$ cat src/rtl/jit_pkg.sv
// Shared constants for the JIT result-stream reduction stages.
package jit_pkg;

    localparam logic [3:0] OP_XOR = 4'd0;
    localparam logic [3:0] OP_SUM = 4'd1;
    localparam logic [3:0] OP_MAX = 4'd2;
    localparam logic [3:0] OP_MIN = 4'd3;
    localparam logic [3:0] OP_CNZ = 4'd4;

    typedef enum logic [2:0] {
        S_IDLE = 3'b001,
        S_ACC  = 3'b010,
        S_EMIT = 3'b100
    } state_t;

    localparam int ARG3_OP_LSB  = 0;
    localparam int ARG3_OP_MSB  = 3;
    localparam int ARG3_WIN_LSB = 8;
    localparam int ARG3_WIN_MSB = 15;

endpackage

$ cat src/rtl/jit_reduce_alu.sv
// Combinational reduction step: folds one data word into the accumulator.
module jit_reduce_alu
    import jit_pkg::*;
#(
    parameter int DATA_W = 32
) (
    input  logic [3:0]        op,
    input  logic [DATA_W-1:0] acc,
    input  logic [DATA_W-1:0] data,
    input  logic              first,
    output logic [DATA_W-1:0] next_acc
);

    logic nz;

    // First beat of a window seeds the accumulator; later beats combine with it.
    always_comb begin
        nz       = (data != '0);
        next_acc = acc + data;
        if (first) begin
            next_acc = (op == OP_CNZ) ? {{(DATA_W-1){1'b0}}, nz} : data;
        end else begin
            case (op)
                OP_XOR:  next_acc = acc ^ data;
                OP_MAX:  next_acc = ($signed(acc) > $signed(data)) ? acc : data;
                OP_MIN:  next_acc = ($signed(acc) < $signed(data)) ? acc : data;
                OP_CNZ:  next_acc = (nz && (acc != '1)) ? acc + {{(DATA_W-1){1'b0}}, 1'b1} : acc;
                default: next_acc = acc + data;
            endcase
        end
    end

endmodule

$ cat src/rtl/jit_stream_reduce.sv
// Windowed reduction of the JIT result stream into an AXI-stream master.
//
//  state  | meaning
//  -------+---------------------------------------------------------
//  IDLE   | waiting for input valid with a nonzero run length
//  ACC    | accepting beats, folding them into the accumulator
//  EMIT   | presenting one result word until downstream takes it
module jit_stream_reduce
    import jit_pkg::*;
#(
    parameter int DATA_W = 32,
    parameter int LEN_W  = 32
) (
    input  logic              ap_clk,
    input  logic              ap_rst_n,
    input  logic              sI1_V_TVALID,
    output logic              sI1_V_TREADY,
    input  logic [DATA_W-1:0] sI1_V_TDATA,
    output logic              mO1_V_TVALID,
    input  logic              mO1_V_TREADY,
    output logic [DATA_W-1:0] mO1_V_TDATA,
    input  logic [15:0]       arg1_V,
    input  logic [15:0]       arg2_V,
    input  logic [15:0]       arg3_V,
    output logic              busy,
    output logic              done
);

    state_t            state, state_nxt;
    logic [LEN_W-1:0]  len_q, run_cnt, win_cnt;
    logic [7:0]        win_q;
    logic [3:0]        op_q;
    logic [DATA_W-1:0] acc_q, res_q, next_acc;
    logic              last_flag;

    logic [LEN_W-1:0]  arg_len;
    logic              start, beat, run_end, win_end, close_win;
    logic              unused_arg3;

    assign arg_len     = LEN_W'({arg1_V, arg2_V});
    assign unused_arg3 = ^arg3_V[7:4];
    assign start       = (state == S_IDLE) && sI1_V_TVALID && (arg_len != '0);
    assign beat        = (state == S_ACC) && sI1_V_TVALID;
    assign run_end     = (run_cnt == len_q - LEN_W'(1));
    assign win_end     = (win_q != 8'd0) &&
                         (win_cnt == {{(LEN_W-8){1'b0}}, win_q} - LEN_W'(1));
    assign close_win   = beat && (run_end || win_end);
    assign mO1_V_TDATA = res_q;

    jit_reduce_alu #(.DATA_W(DATA_W)) u_alu (
        .op       (op_q),
        .acc      (acc_q),
        .data     (sI1_V_TDATA),
        .first    (win_cnt == '0),
        .next_acc (next_acc)
    );

    // State register.
    always_ff @(posedge ap_clk or negedge ap_rst_n) begin
        if (!ap_rst_n) state <= S_IDLE;
        else           state <= state_nxt;
    end

    // Next-state and handshake outputs, all decoded from state.
    always_comb begin
        state_nxt    = state;
        sI1_V_TREADY = 1'b0;
        mO1_V_TVALID = 1'b0;
        busy         = (state != S_IDLE);
        done         = 1'b0;
        case (state)
            S_IDLE: if (start) state_nxt = S_ACC;
            S_ACC: begin
                sI1_V_TREADY = 1'b1;
                if (close_win) state_nxt = S_EMIT;
            end
            S_EMIT: begin
                mO1_V_TVALID = 1'b1;
                if (mO1_V_TREADY) begin
                    done      = last_flag;
                    state_nxt = last_flag ? S_IDLE : S_ACC;
                end
            end
            default: state_nxt = S_IDLE;
        endcase
    end

    // Run configuration, counters, accumulator and result register.
    always_ff @(posedge ap_clk or negedge ap_rst_n) begin
        if (!ap_rst_n) begin
            len_q     <= '0;
            win_q     <= '0;
            op_q      <= '0;
            run_cnt   <= '0;
            win_cnt   <= '0;
            acc_q     <= '0;
            res_q     <= '0;
            last_flag <= 1'b0;
        end else begin
            case (state)
                S_IDLE: if (start) begin
                    len_q     <= arg_len;
                    win_q     <= arg3_V[ARG3_WIN_MSB:ARG3_WIN_LSB];
                    op_q      <= arg3_V[ARG3_OP_MSB:ARG3_OP_LSB];
                    run_cnt   <= '0;
                    win_cnt   <= '0;
                    acc_q     <= '0;
                    last_flag <= 1'b0;
                end
                S_ACC: if (beat) begin
                    acc_q   <= next_acc;
                    run_cnt <= run_cnt + LEN_W'(1);
                    win_cnt <= win_cnt + LEN_W'(1);
                    if (close_win) begin
                        res_q     <= next_acc;
                        last_flag <= run_end;
                    end
                end
                S_EMIT: if (mO1_V_TREADY && !last_flag) win_cnt <= '0;
                default: ;
            endcase
        end
    end

endmodule

$ cat config.mk
export PLATFORM = ihp-sg13g2
export DESIGN_NAME = jit_stream_reduce
export DESIGN_NICKNAME = d
export VERILOG_FILES = /design/src/rtl/jit_pkg.sv /design/src/rtl/jit_reduce_alu.sv /design/src/rtl/jit_stream_reduce.sv
export SDC_FILE = /design/constraint.sdc
export NUM_CORES = 1
export LEC_CHECK = 0
export ABC_AREA = 1
export BUFFER_PORTS_ARGS = -buffer_cell sg13g2_buf_2
export CAP_MARGIN = 20
export CORE_MARGIN = 25
export CORE_UTILIZATION = 40
export DETAILED_ROUTE_END_ITERATION = 16
export HOLD_SLACK_MARGIN = 0.12
export SYNTH_ARGS = -nofsm -noshare
export SYNTH_HDL_FRONTEND = slang
export SYNTH_HIERARCHICAL = 1
export SYNTH_SLANG_ARGS = --single-unit
export TNS_END_PERCENT = 1
$ cat constraint.sdc
create_clock -name ap_clk -period 2.6 [get_ports ap_clk]
set_input_delay 0 -clock ap_clk [delete_from_list [all_inputs] [get_ports ap_clk]]
set_output_delay 0 -clock ap_clk [all_outputs]
set_load 0.02 [all_outputs]
==> results.py, run 1 <==
metrics = {
    "logic_synthesis": {
        "ys_seq_area_share_pct": 36.92,
        "synth_cell_types": 37,
        "synth_comb_area_leader": "simple AND/OR/NAND/NOR gates",
        "synthXorXnorAreaFrac_pct": 3.419,
        "syn_nets": 1970,
        "syn-mean-instance-area_sq_um": 12.38,
        "synth_warnings": 4,
        "synth_compound_area_share_pct": 13.35,
        "post_synth_main_area_contributors": "dfrbpq_1 (37%), nand2_1 (11%), nor2_1 (7.1%)",
        "synth_cells": 1886,
        "synthSimpleGateAreaFrac_pct": 33.60,
        "synth_area_sq_um": 23350,
        "synth_top_area_share_pct": 36.92,
        "synthMuxAreaShare_pct": 1.165,
        "yosys.area.top_type": "dfrbpq_1",
        "ys_ff_latch": 176,
    },
    "setup_path": {
        "critPathCaptureType": "flip-flop",
        "crit_end": "mO1_V_TDATA[16]",
        "r2r_cells": 21,
        "worst_ep_arrival_time_ps": 3280,
        "crit_required_ps": 2830,
        "reg2reg_setup_slack_ps": -450,
        "crit_fanout": 7,
        "crit_type": "flip-flop to flip-flop",
        "start_kind": "flip-flop",
        "reg2reg_to": "mO1_V_TDATA[16]",
        "crit_start": "len_q[1]",
        "regToRegStartpoint": "len_q[1]",
    },
    "cts": {
        "cts.clk_slew.worst_paths_ps": 30,
        "clock_path_buffers": 3,
        "clockRootBuffer": "buf_8",
        "h-tree-depth": 5,
        "numCtsBuffers": 49,
        "worstSkewPairLatency_ps": 380,
        "cts_tree": "built",
        "cts.sinks": 176,
    },
    "floorplan": {
        "die-area_sq_um": 85050,
        "taps": 0,
        "start_util_pct": 40.70,
        "coreArea_sq_um": 57380,
        "die_w_um": 291.6,
        "std_cell_rows": 63,
        "pin_count": 120,
        "die_h_um": 291.6,
    },
    "finish": {
        "regArea_sq_um": 8622,
        "n_antenna_cell": 0,
        "drive_above_1_share_pct": 13.40,
        "layout_common_cells": "nand2_1 (331), inv_1 (282), buf_1 (278), nor2_1 (220), dfrbpq_1 (176)",
        "nFillCells": 3428,
        "nets": 2435,
        "fin_util_pct": 50.19,
        "multi_input_area_sq_um": 12210,
        "syn_to_final_growth_pct": 23.32,
        "final_common_cell": "nand2_1",
        "finalNonFillerCells": 2365,
    },
    "timing": {
        "tns_ps": -14190,
        "fanout_violations": 1,
        "timing.fmax_ghz": 0.3278,
        "setup_violations": 43,
        "worstMarginPinSlew_ps": 369.7,
        "slew_violations": 0,
        "hold-worst-slack_ps": 157.1,
        "rsz0062_at_grt": "true",
        "period_minus_slack_ps": 3050,
        "post-route-period-util_pct": 117.3,
        "clock_skew_ps": 9.779,
        "slew_headroom_pct": 85.26,
        "setup_ws_ps": -450.4,
        "hold_viol_final": 0,
    },
    "drt": {
        "routed_wirelength_um": 57820,
        "num_vias": 14070,
        "vias_per_cell": 5.951,
        "drc_errors": 0,
        "routedWlPerCell_um": 24.45,
        "drtPass1Iterations": 5,
        "antenna_left": 0,
        "drt_iter0_drc": 1036,
    },
    "global_route": {
        "grt_max_degree": 17,
        "grt_pass1_wl_um": 90960,
        "antenna_found_initial": 0,
        "grt_pass1_vias": 14020,
        "track_usage_pct": 8.916,
        "gr-total-overflow": 0,
    },
    "place": {
        "port_buffers": 115,
        "gp_congestion": 0.5172,
        "dp_cells": 2221,
        "dp_hpwl_um": 46220,
    },
    "pwr": {
        "leakagePower_nw": 1940,
        "comb_power_share_pct": 38.0,
        "p_seq_share_pct": 39.7,
        "power.density_nw_per_um2": 432.8,
        "p_int_w": 0.008175,
        "pwr-share-clk_pct": 22.3,
        "switchingPower_w": 0.004288,
        "ir_drop_mv": 17.06,
        "switching_share_pct": 34.40,
    },
    "run_status": {
        "failed_checks": "fanout limit, setup timing",
        "status": "finished, violations left",
    },
    "worst_hold_path": {
        "hp-class": "primary input to flip-flop",
    },
    "job": {
        "drv_cap": 0,
    },
}
[power by group through the flow]
stage,registers (W),clock network [W],logic (W)
after floorplan,0.00493,0,0.00299
after global placement,0.00498,0,0.00447
after detailed placement,0.00499,0,0.00454
after CTS,0.00496,0.00280,0.00466
after global routing,0.00503,0.00293,0.00528
final,0.00495,0.00278,0.00473
[cells in the mapped netlist, drive strengths merged]
cell type	n
a21oi	103
nor4	48
nor2b	24
inv	288
and2	4
nand3b	7
nand2b	15
buf	89
xnor2	47
nor3	79
and3	2
o21ai	147
or4	1
a221oi	21
nand3	110
a22oi	45
mux2	15
a21o	4
nand2	387
dlygate4sd2	1
nand4	31
dfrbpq	176
xor2	8
nor2	234
[layer usage]
layer   track usage, %  routed length (um)
Metal2           22.29               29710
Metal3           13.95               24910
Metal4          0.3080                3127
Metal5               0                  72
[worst max-delay path, cell delays in order, from the launching register on]
cell,delay (ps)
dfrbpq_1,190
nor2_2,70
nand4_1,160
nor3_2,130
nand4_1,180
nor3_2,130
nand4_1,170
nor3_2,140
nand4_1,170
nor3_2,140
nand4_1,170
nor3_2,170
buf_1,110
nand4_1,150
nand2_2,90
nor2_2,50
nor3_2,90
nand3_1,110
a21o_2,180
buf_8,100
buf_4,90
o21ai_1,120
[stage by stage]
step | cell area (sq um) | worst slack, ps | power [W]
after floorplan | 23360 | -255.5 | 0.007914
after global placement | 25700 | -259.6 | 0.009455
after detailed placement | 25700 | -482.4 | 0.009533
after CTS | 28670 | -492.4 | 0.01242
after global routing | 28800 | -827.2 | 0.01323
final | 28800 | -450.4 | 0.01246
[cell type report]
type / count / share of cell area (%)
repair buffers: 504 / 16.52
multi-input cells: 1332 / 42.40
inverters: 288 / 5.619
clock buffers: 49 / 5.222
flip-flops and latches: 176 / 29.94
clock inverters: 16 / 0.3024
[sequential cells by signal, summed over array words and instances, names as in the netlist]
register / count
run_cnt: 32
mO1_V_TDATA: 32
acc_q: 32
win_cnt: 32
op_q: 4
state: 3
len_q: 32
win_q: 8
last_flag: 1
[worst min-delay path by stage]
| stage | startpoint | end | cells after the start |
|---|---|---|---|
| after floorplan | ap_rst_n | acc_q[0] | 0 |
| after global placement | arg1_V[3] | len_q[19] | 3 |
| after detailed placement | arg2_V[14] | len_q[14] | 3 |
| after CTS | arg3_V[15] | win_q[7] | 3 |
| after global routing | arg1_V[3] | len_q[19] | 4 |
| final | sI1_V_TDATA[0] | acc_q[0] | 6 |
[kinds of logic after synthesis]
logic type | Yosys count
AND/OR/NAND/NOR | 942
AO/OA/AOI/OAI | 320
flip-flops | 176
multiplexers | 15
XOR/XNOR | 55
buffers and inverters | 378
[what timing repair did]
action                                  4_1_cts  5_1_grt
endpoints found under the hold margin       143        0
gates cloned                                  0        0
pin swaps                                     2        2
setup buffers                                 0        1
hold buffers                                 78        0
endpoints found under the setup margin       47       84
resized for setup                            17       39
Note: power is estimated with default switching activity, not from simulation.
==> inputs of run 2 (changes only) <==
SYNTH_HIERARCHICAL = default   (was 1)
==> run 2 against run 1 <==
- the run still ends with fanout limit, setup timing unresolved
- register-to-register slack worse by 90 ps
- cell count down 3.4%
- maximum frequency down 2.8%
- largest power group unchanged
==> results.py, run 2 <==
metrics = {
    "run_status": {
        "status": "finished, violations left",
        "failed_checks": "fanout limit, setup timing",
    },
    "logic_synthesis": {
        "synth_top_flop_cell": "dfrbpq_1",
        "synth_most_common_cell": "nand2_1",
        "synth_area_sq_um": 23420,
        "synth_top_area_share_pct": 36.81,
        "ys_seq_area_share_pct": 36.81,
        "post_synth_main_area_contributors": "dfrbpq_1 (37%), nand2_1 (9.1%), o21ai_1 (6.9%)",
        "syn-mean-instance-area_sq_um": 13.01,
        "synth_cell_types": 33,
        "synth_warnings": 1,
        "syn_nets": 1885,
        "yosys.area.top_type": "dfrbpq_1",
        "ys_top_cells_by_count": "nand2_1 (295), inv_1 (237), nor2_1 (183)",
        "ys_ff_latch": 176,
        "synth_cells": 1801,
    },
    "setup_path": {
        "regToRegStartpoint": "len_q[2]",
        "slowest_stage": "dfrbpq_2",
        "crit_fanout": 8,
        "path_common_cell": "nor2_2",
        "worst_ep_arrival_time_ps": 3390,
        "crit_type": "flip-flop to flip-flop",
        "critPathMaxStageDelay_ps": 180,
        "crit_required_ps": 2850,
        "reg2reg_to": "mO1_V_TDATA[17]",
        "reg2reg_setup_slack_ps": -540,
        "r2r_cells": 38,
        "critPathCaptureType": "flip-flop",
        "start_kind": "flip-flop",
    },
    "place": {
        "port_buffers": 115,
        "gp_congestion": 0.5163,
        "dp_hpwl_um": 42690,
        "dp_slack_ps": -584.8,
    },
    "finish": {
        "n_antenna_cell": 0,
        "layout_common_cells": "buf_1 (332), nand2_1 (278), inv_1 (245), o21ai_1 (177), nor2_1 (172)",
        "fin_util_pct": 49.96,
        "drive_above_1_share_pct": 14.05,
        "final_common_cell": "buf_1",
        "nets": 2354,
        "nFillCells": 3381,
        "syn_to_final_growth_pct": 22.65,
    },
    "timing": {
        "hold_viol_final": 0,
        "fanout_violations": 1,
        "clock_skew_ps": 11.38,
        "setup_ws_ps": -537.9,
        "post-route-period-util_pct": 120.7,
        "rsz0062_at_grt": "true",
        "setup_violations": 49,
        "worstMarginPinSlew_ps": 397.7,
        "slew_violations": 0,
        "period_minus_slack_ps": 3138,
        "slew_headroom_pct": 84.14,
        "timing.fmax_ghz": 0.3187,
    },
    "floorplan": {
        "die_h_um": 292.0,
        "die_w_um": 292.0,
        "taps": 0,
        "start_util_pct": 40.74,
        "coreArea_sq_um": 57500,
        "std_cell_rows": 63,
        "die-area_sq_um": 85250,
        "pin_count": 120,
    },
    "global_route": {
        "track_usage_pct": 8.209,
        "grt_pass1_wl_um": 84090,
        "grt_max_degree": 17,
        "gr-total-overflow": 0,
        "grt_pass1_vias": 13120,
        "antenna_found_initial": 0,
    },
    "cts": {
        "cts.clk_slew.worst_paths_ps": 30,
        "cts.sinks": 176,
        "numCtsBuffers": 49,
        "h-tree-depth": 5,
        "clockRootBuffer": "buf_8",
        "worstSkewPairLatency_ps": 380,
        "cts_tree": "built",
        "clock_path_buffers": 3,
    },
    "job": {
        "drv_cap": 0,
    },
    "worst_hold_path": {
        "holdPathEnd": "mO1_V_TDATA[1]",
        "hold_start": "sI1_V_TDATA[1]",
        "hp-class": "primary input to flip-flop",
        "whs_path_depth": 5,
    },
    "drt": {
        "vias_per_cell": 5.817,
        "antenna_left": 0,
        "routedWlPerCell_um": 23.62,
        "drt_iter0_drc": 668,
        "drtPass1Iterations": 5,
        "drc_errors": 0,
        "routed_wirelength_um": 53950,
        "num_vias": 13290,
    },
    "pwr": {
        "ir_drop_mv": 13.55,
        "power.density_nw_per_um2": 413.8,
        "leakagePower_nw": 1969,
    },
}
[run 2: changes by cell type in the layout (fill, tap and decap cells not counted), sizes merged, moves of 13 or more]
cell	before	now
xnor2	47	87
nand2	387	315
nor3	79	47
a22oi	45	58
o21ai	147	177
mux2	15	32
buf	475	528
nor4	48	33
a21oi	103	82
inv	304	266
nor2	234	203
[run 2: cell type report]
type / instances / area (sq um) / area share, %
clock buffers: 49 / 1504 / 5.236
clock inverters: 16 / 87.09 / 0.3032
inverters: 250 / 1410 / 4.907
multi-input cells: 1237 / 11840 / 41.22
flip-flops and latches: 176 / 8638 / 30.07
repair buffers: 556 / 5247 / 18.27
[run 2: timing repair]
| action | CTS | global route |
|---|---|---|
| hold buffers | 77 | 0 |
| endpoints found under the hold margin | 131 | 0 |
| cloned | 0 | 0 |
| endpoints found under the setup margin | 75 | 80 |
| resized for setup | 39 | 36 |
| setup buffers | 1 | 3 |
| pin swaps | 5 | 11 |
[run 2: logic make-up after synthesis]
group	count (synthesis)	share of synthesized area [%]
muxes	32	2.479
and+or+nand+nor	784	27.98
AOI/OAI and AO/OA	329	13.45
buffers and inverters	388	13.57
DFF	176	36.81
xor gates and xnor gates	92	5.702
[run 2: through the flow]
stage          total power (W)  hold slack (ps)  instances  setup TNS (ps)  instance area [sq um]
3_3_place_gp          0.008858            190.5       2138          -20050                  25510
6_report               0.01189            151.8       2284          -19400                  28730
5_1_grt                0.01257            142.7       2284          -38640                  28730
4_1_cts                0.01187            120.0       2281          -20930                  28560
2_1_floorplan         0.007845            97.01       1801          -18270                  23420
3_5_place_dp          0.008938            186.9       2138          -24830                  25510
[run 2: how the worst max path moves through the flow]
stage,from,end,slack (ps),depth (start not counted)
after detailed placement,len_q[0],mO1_V_TDATA[17],-580,38
after global routing,len_q[2],mO1_V_TDATA[18],-840,37
after CTS,len_q[0],mO1_V_TDATA[2],-580,38
after global placement,len_q[0],mO1_V_TDATA[4],-470,37
final,len_q[2],mO1_V_TDATA[17],-540,38
after floorplan,len_q[0],mO1_V_TDATA[14],-540,38
[run 2: report_power, final]
part | switching (W) | internal (W) | total [W]
clock network | 0.000944 | 0.00185 | 0.00279
logic | 0.00250 | 0.00170 | 0.00420
registers | 0.000302 | 0.00459 | 0.00489
[run 2: per-layer routing]
| layer | wire [um] | GRT usage (%) | vias to the layer above |
|---|---|---|---|
| Metal1 | - | - | 6948 |
| Metal3 | 23700 | 13.06 | 340 |
| Metal4 | 2047 | 0.2167 | 0 |
| Metal2 | 28200 | 20.31 | 5999 |
| Metal5 | 0 | 0 | - |
[run 2: worst max-delay path, delay by kind of cell, from the launching register on]
kind            cells  cell delay, ps
simple gates       30            2180
buf+inv             5             370
compound gates      2             220
flops               1             180
xor+xnor            1              80
==> inputs of run 3 (changes only) <==
CTS_BUF_LIST = sg13g2_buf_8   (was default)
==> run 3 against run 2 <==
- the run still ends with fanout limit, setup timing unresolved
- non-clock buffer count increased by 1
- hold slack better by 66 ps
- wire length decreased by 0.24%
- core utilization down 0.59 points
- cell area is 1.2% lower
- combinational power hardly changed
- flip-flop and latch count unchanged
- maximum frequency is 0.16% lower
- critical path type unchanged
==> results.py, run 3 (synthesis gave the netlist of run 2 again) <==
metrics = {
    "place": {
        "gp_congestion": 0.5163,
        "port_buffers": 115,
        "dp_hpwl_um": 42690,
        "place_area_sq_um": 25510,
    },
    "cts": {
        "cts_tree": "built",
        "worstSkewPairLatency_ps": 310,
        "h-tree-depth": 5,
        "cts.sinks": 176,
        "clockRootBuffer": "buf_8",
        "numCtsBuffers": 49,
        "clock_path_buffers": 3,
        "cts.clk_slew.worst_paths_ps": 30,
    },
    "setup_path": {
        "crit_fanout": 8,
        "slowest_stage": "dfrbpq_2",
        "critPathCaptureType": "flip-flop",
        "critPathMaxStageDelay_ps": 180,
        "worst_ep_arrival_time_ps": 3330,
        "regToRegStartpoint": "len_q[2]",
        "crit_required_ps": 2790,
        "crit_start": "len_q[2]",
        "path_common_cell": "nor2_2",
        "crit_type": "flip-flop to flip-flop",
        "start_kind": "flip-flop",
    },
    "pwr": {
        "leakagePower_nw": 1979,
        "switchingPower_w": 0.003663,
        "p_int_w": 0.007696,
        "ir_drop_mv": 13.55,
        "p_seq_share_pct": 43.1,
        "switching_share_pct": 32.24,
        "pwr-share-clk_pct": 20.0,
        "comb_power_share_pct": 36.9,
        "power.density_nw_per_um2": 400.2,
    },
    "finish": {
        "final_area_sq_um": 28390,
        "syn_to_final_growth_pct": 21.20,
        "layout_common_cells": "buf_1 (332), nand2_1 (277), inv_1 (245), o21ai_1 (177), nor2_1 (172)",
        "final_common_cell": "buf_1",
        "drive_above_1_share_pct": 14.05,
        "n_antenna_cell": 0,
        "nets": 2355,
        "fin_util_pct": 49.37,
    },
    "drt": {
        "antenna_left": 0,
        "routedWlPerCell_um": 23.55,
        "num_vias": 13240,
        "vias_per_cell": 5.793,
        "metal2_length_um": 27950,
        "metal4_length_um": 2143,
        "metal3_length_um": 23730,
        "drtPass1Iterations": 5,
        "drt_iter0_drc": 696,
        "routed_wirelength_um": 53820,
        "drc_errors": 0,
    },
    "timing": {
        "worstMarginPinSlew_ps": 384.6,
        "setup_violations": 48,
        "timing.fmax_ghz": 0.3182,
        "rsz0062_at_grt": "true",
        "setup_ws_ps": -542.8,
        "slew_violations": 0,
        "period_minus_slack_ps": 3143,
        "slew_headroom_pct": 84.66,
        "fanout_violations": 1,
        "clock_skew_ps": 11.17,
        "hold_viol_final": 0,
        "post-route-period-util_pct": 120.9,
    },
    "global_route": {
        "grt_pass1_wl_um": 83920,
        "track_usage_pct": 8.176,
        "gr-total-overflow": 0,
        "antenna_found_initial": 0,
        "grt_pass1_vias": 13100,
        "grt_max_degree": 17,
    },
    "floorplan": {
        "pin_count": 120,
        "start_util_pct": 40.74,
        "die-area_sq_um": 85250,
        "std_cell_rows": 63,
        "taps": 0,
        "die_w_um": 292.0,
        "coreArea_sq_um": 57500,
        "die_h_um": 292.0,
    },
    "worst_hold_path": {
        "hold_start": "sI1_V_TDATA[1]",
        "hp-class": "primary input to flip-flop",
    },
    "job": {
        "drv_cap": 0,
    },
    "run_status": {
        "status": "finished, violations left",
        "failed_checks": "fanout limit, setup timing",
    },
}
[run 3: cell count changes in the layout (fill, tap and decap cells not counted), sizes merged]
cell,delta
buf,+1
[run 3: stage by stage]
step	hold WS (ps)	power (W)	std cells	TNS [ps]	setup slack, ps
after floorplan	97.01	0.007845	1801	-18270	-542.3
after global placement	190.5	0.008858	2138	-20050	-471.0
after detailed placement	186.9	0.008938	2138	-24830	-584.8
after CTS	188.4	0.01133	2281	-20960	-581.8
after global routing	211.8	0.01204	2285	-39020	-854.6
final	217.4	0.01136	2285	-19350	-542.8
[run 3: power by group through the flow]
stage	clock (W)	combinational (W)	sequential [W]
finish	0.00227	0.00420	0.00489
global route	0.00240	0.00468	0.00496
CTS	0.00228	0.00415	0.00490
detailed placement	0	0.00402	0.00492
global placement	0	0.00395	0.00491
floorplan	0	0.00298	0.00486
[run 3: critical path, delay by kind of cell, from the launching register on]
family	cells	cell delay, ps
xor+xnor	2	220
buf+inv	4	310
simple gates	29	2110
flops	1	180
compound gates	2	210
[run 3: path summary, 6_finish.rpt]
kind	to	slack (ps)	cells after the start
worst max-delay path	mO1_V_TDATA[5]	-540	37
worst min-delay path	mO1_V_TDATA[1]	220	5
worst max register to register	mO1_V_TDATA[5]	-540	37
worst min register to register	mO1_V_TDATA[13]	290	2
max in group asynchronous	len_q[1]	1400	6
min in group asynchronous	run_cnt[2]	470	3
[run 3: what timing repair did]
action / in CTS / in global routing
hold buffers: 77 / 0
setup buffers: 1 / 4
endpoints found under the hold margin: 116 / 0
endpoints found under the setup margin: 75 / 80
pin swaps: 5 / 11
resized for setup: 35 / 40
[run 3: layout make-up]
cell class,instances,area [sq um]
flip-flops and latches,176,8635
fillers,3413,29110
multi-input cells,1237,11840
inverters,250,1410
clock buffers,49,1156
repair buffers,557,5256
clock inverters,16,87.09
[run 3: routing by layer]
metal	vias to the layer above	share of wire (%)	track usage [%]
Metal1	6946	-	-
Metal2	5934	52	20.15
Metal3	357	44	13.07
Metal4	0	4.0	0.2167
Metal5	-	0	0
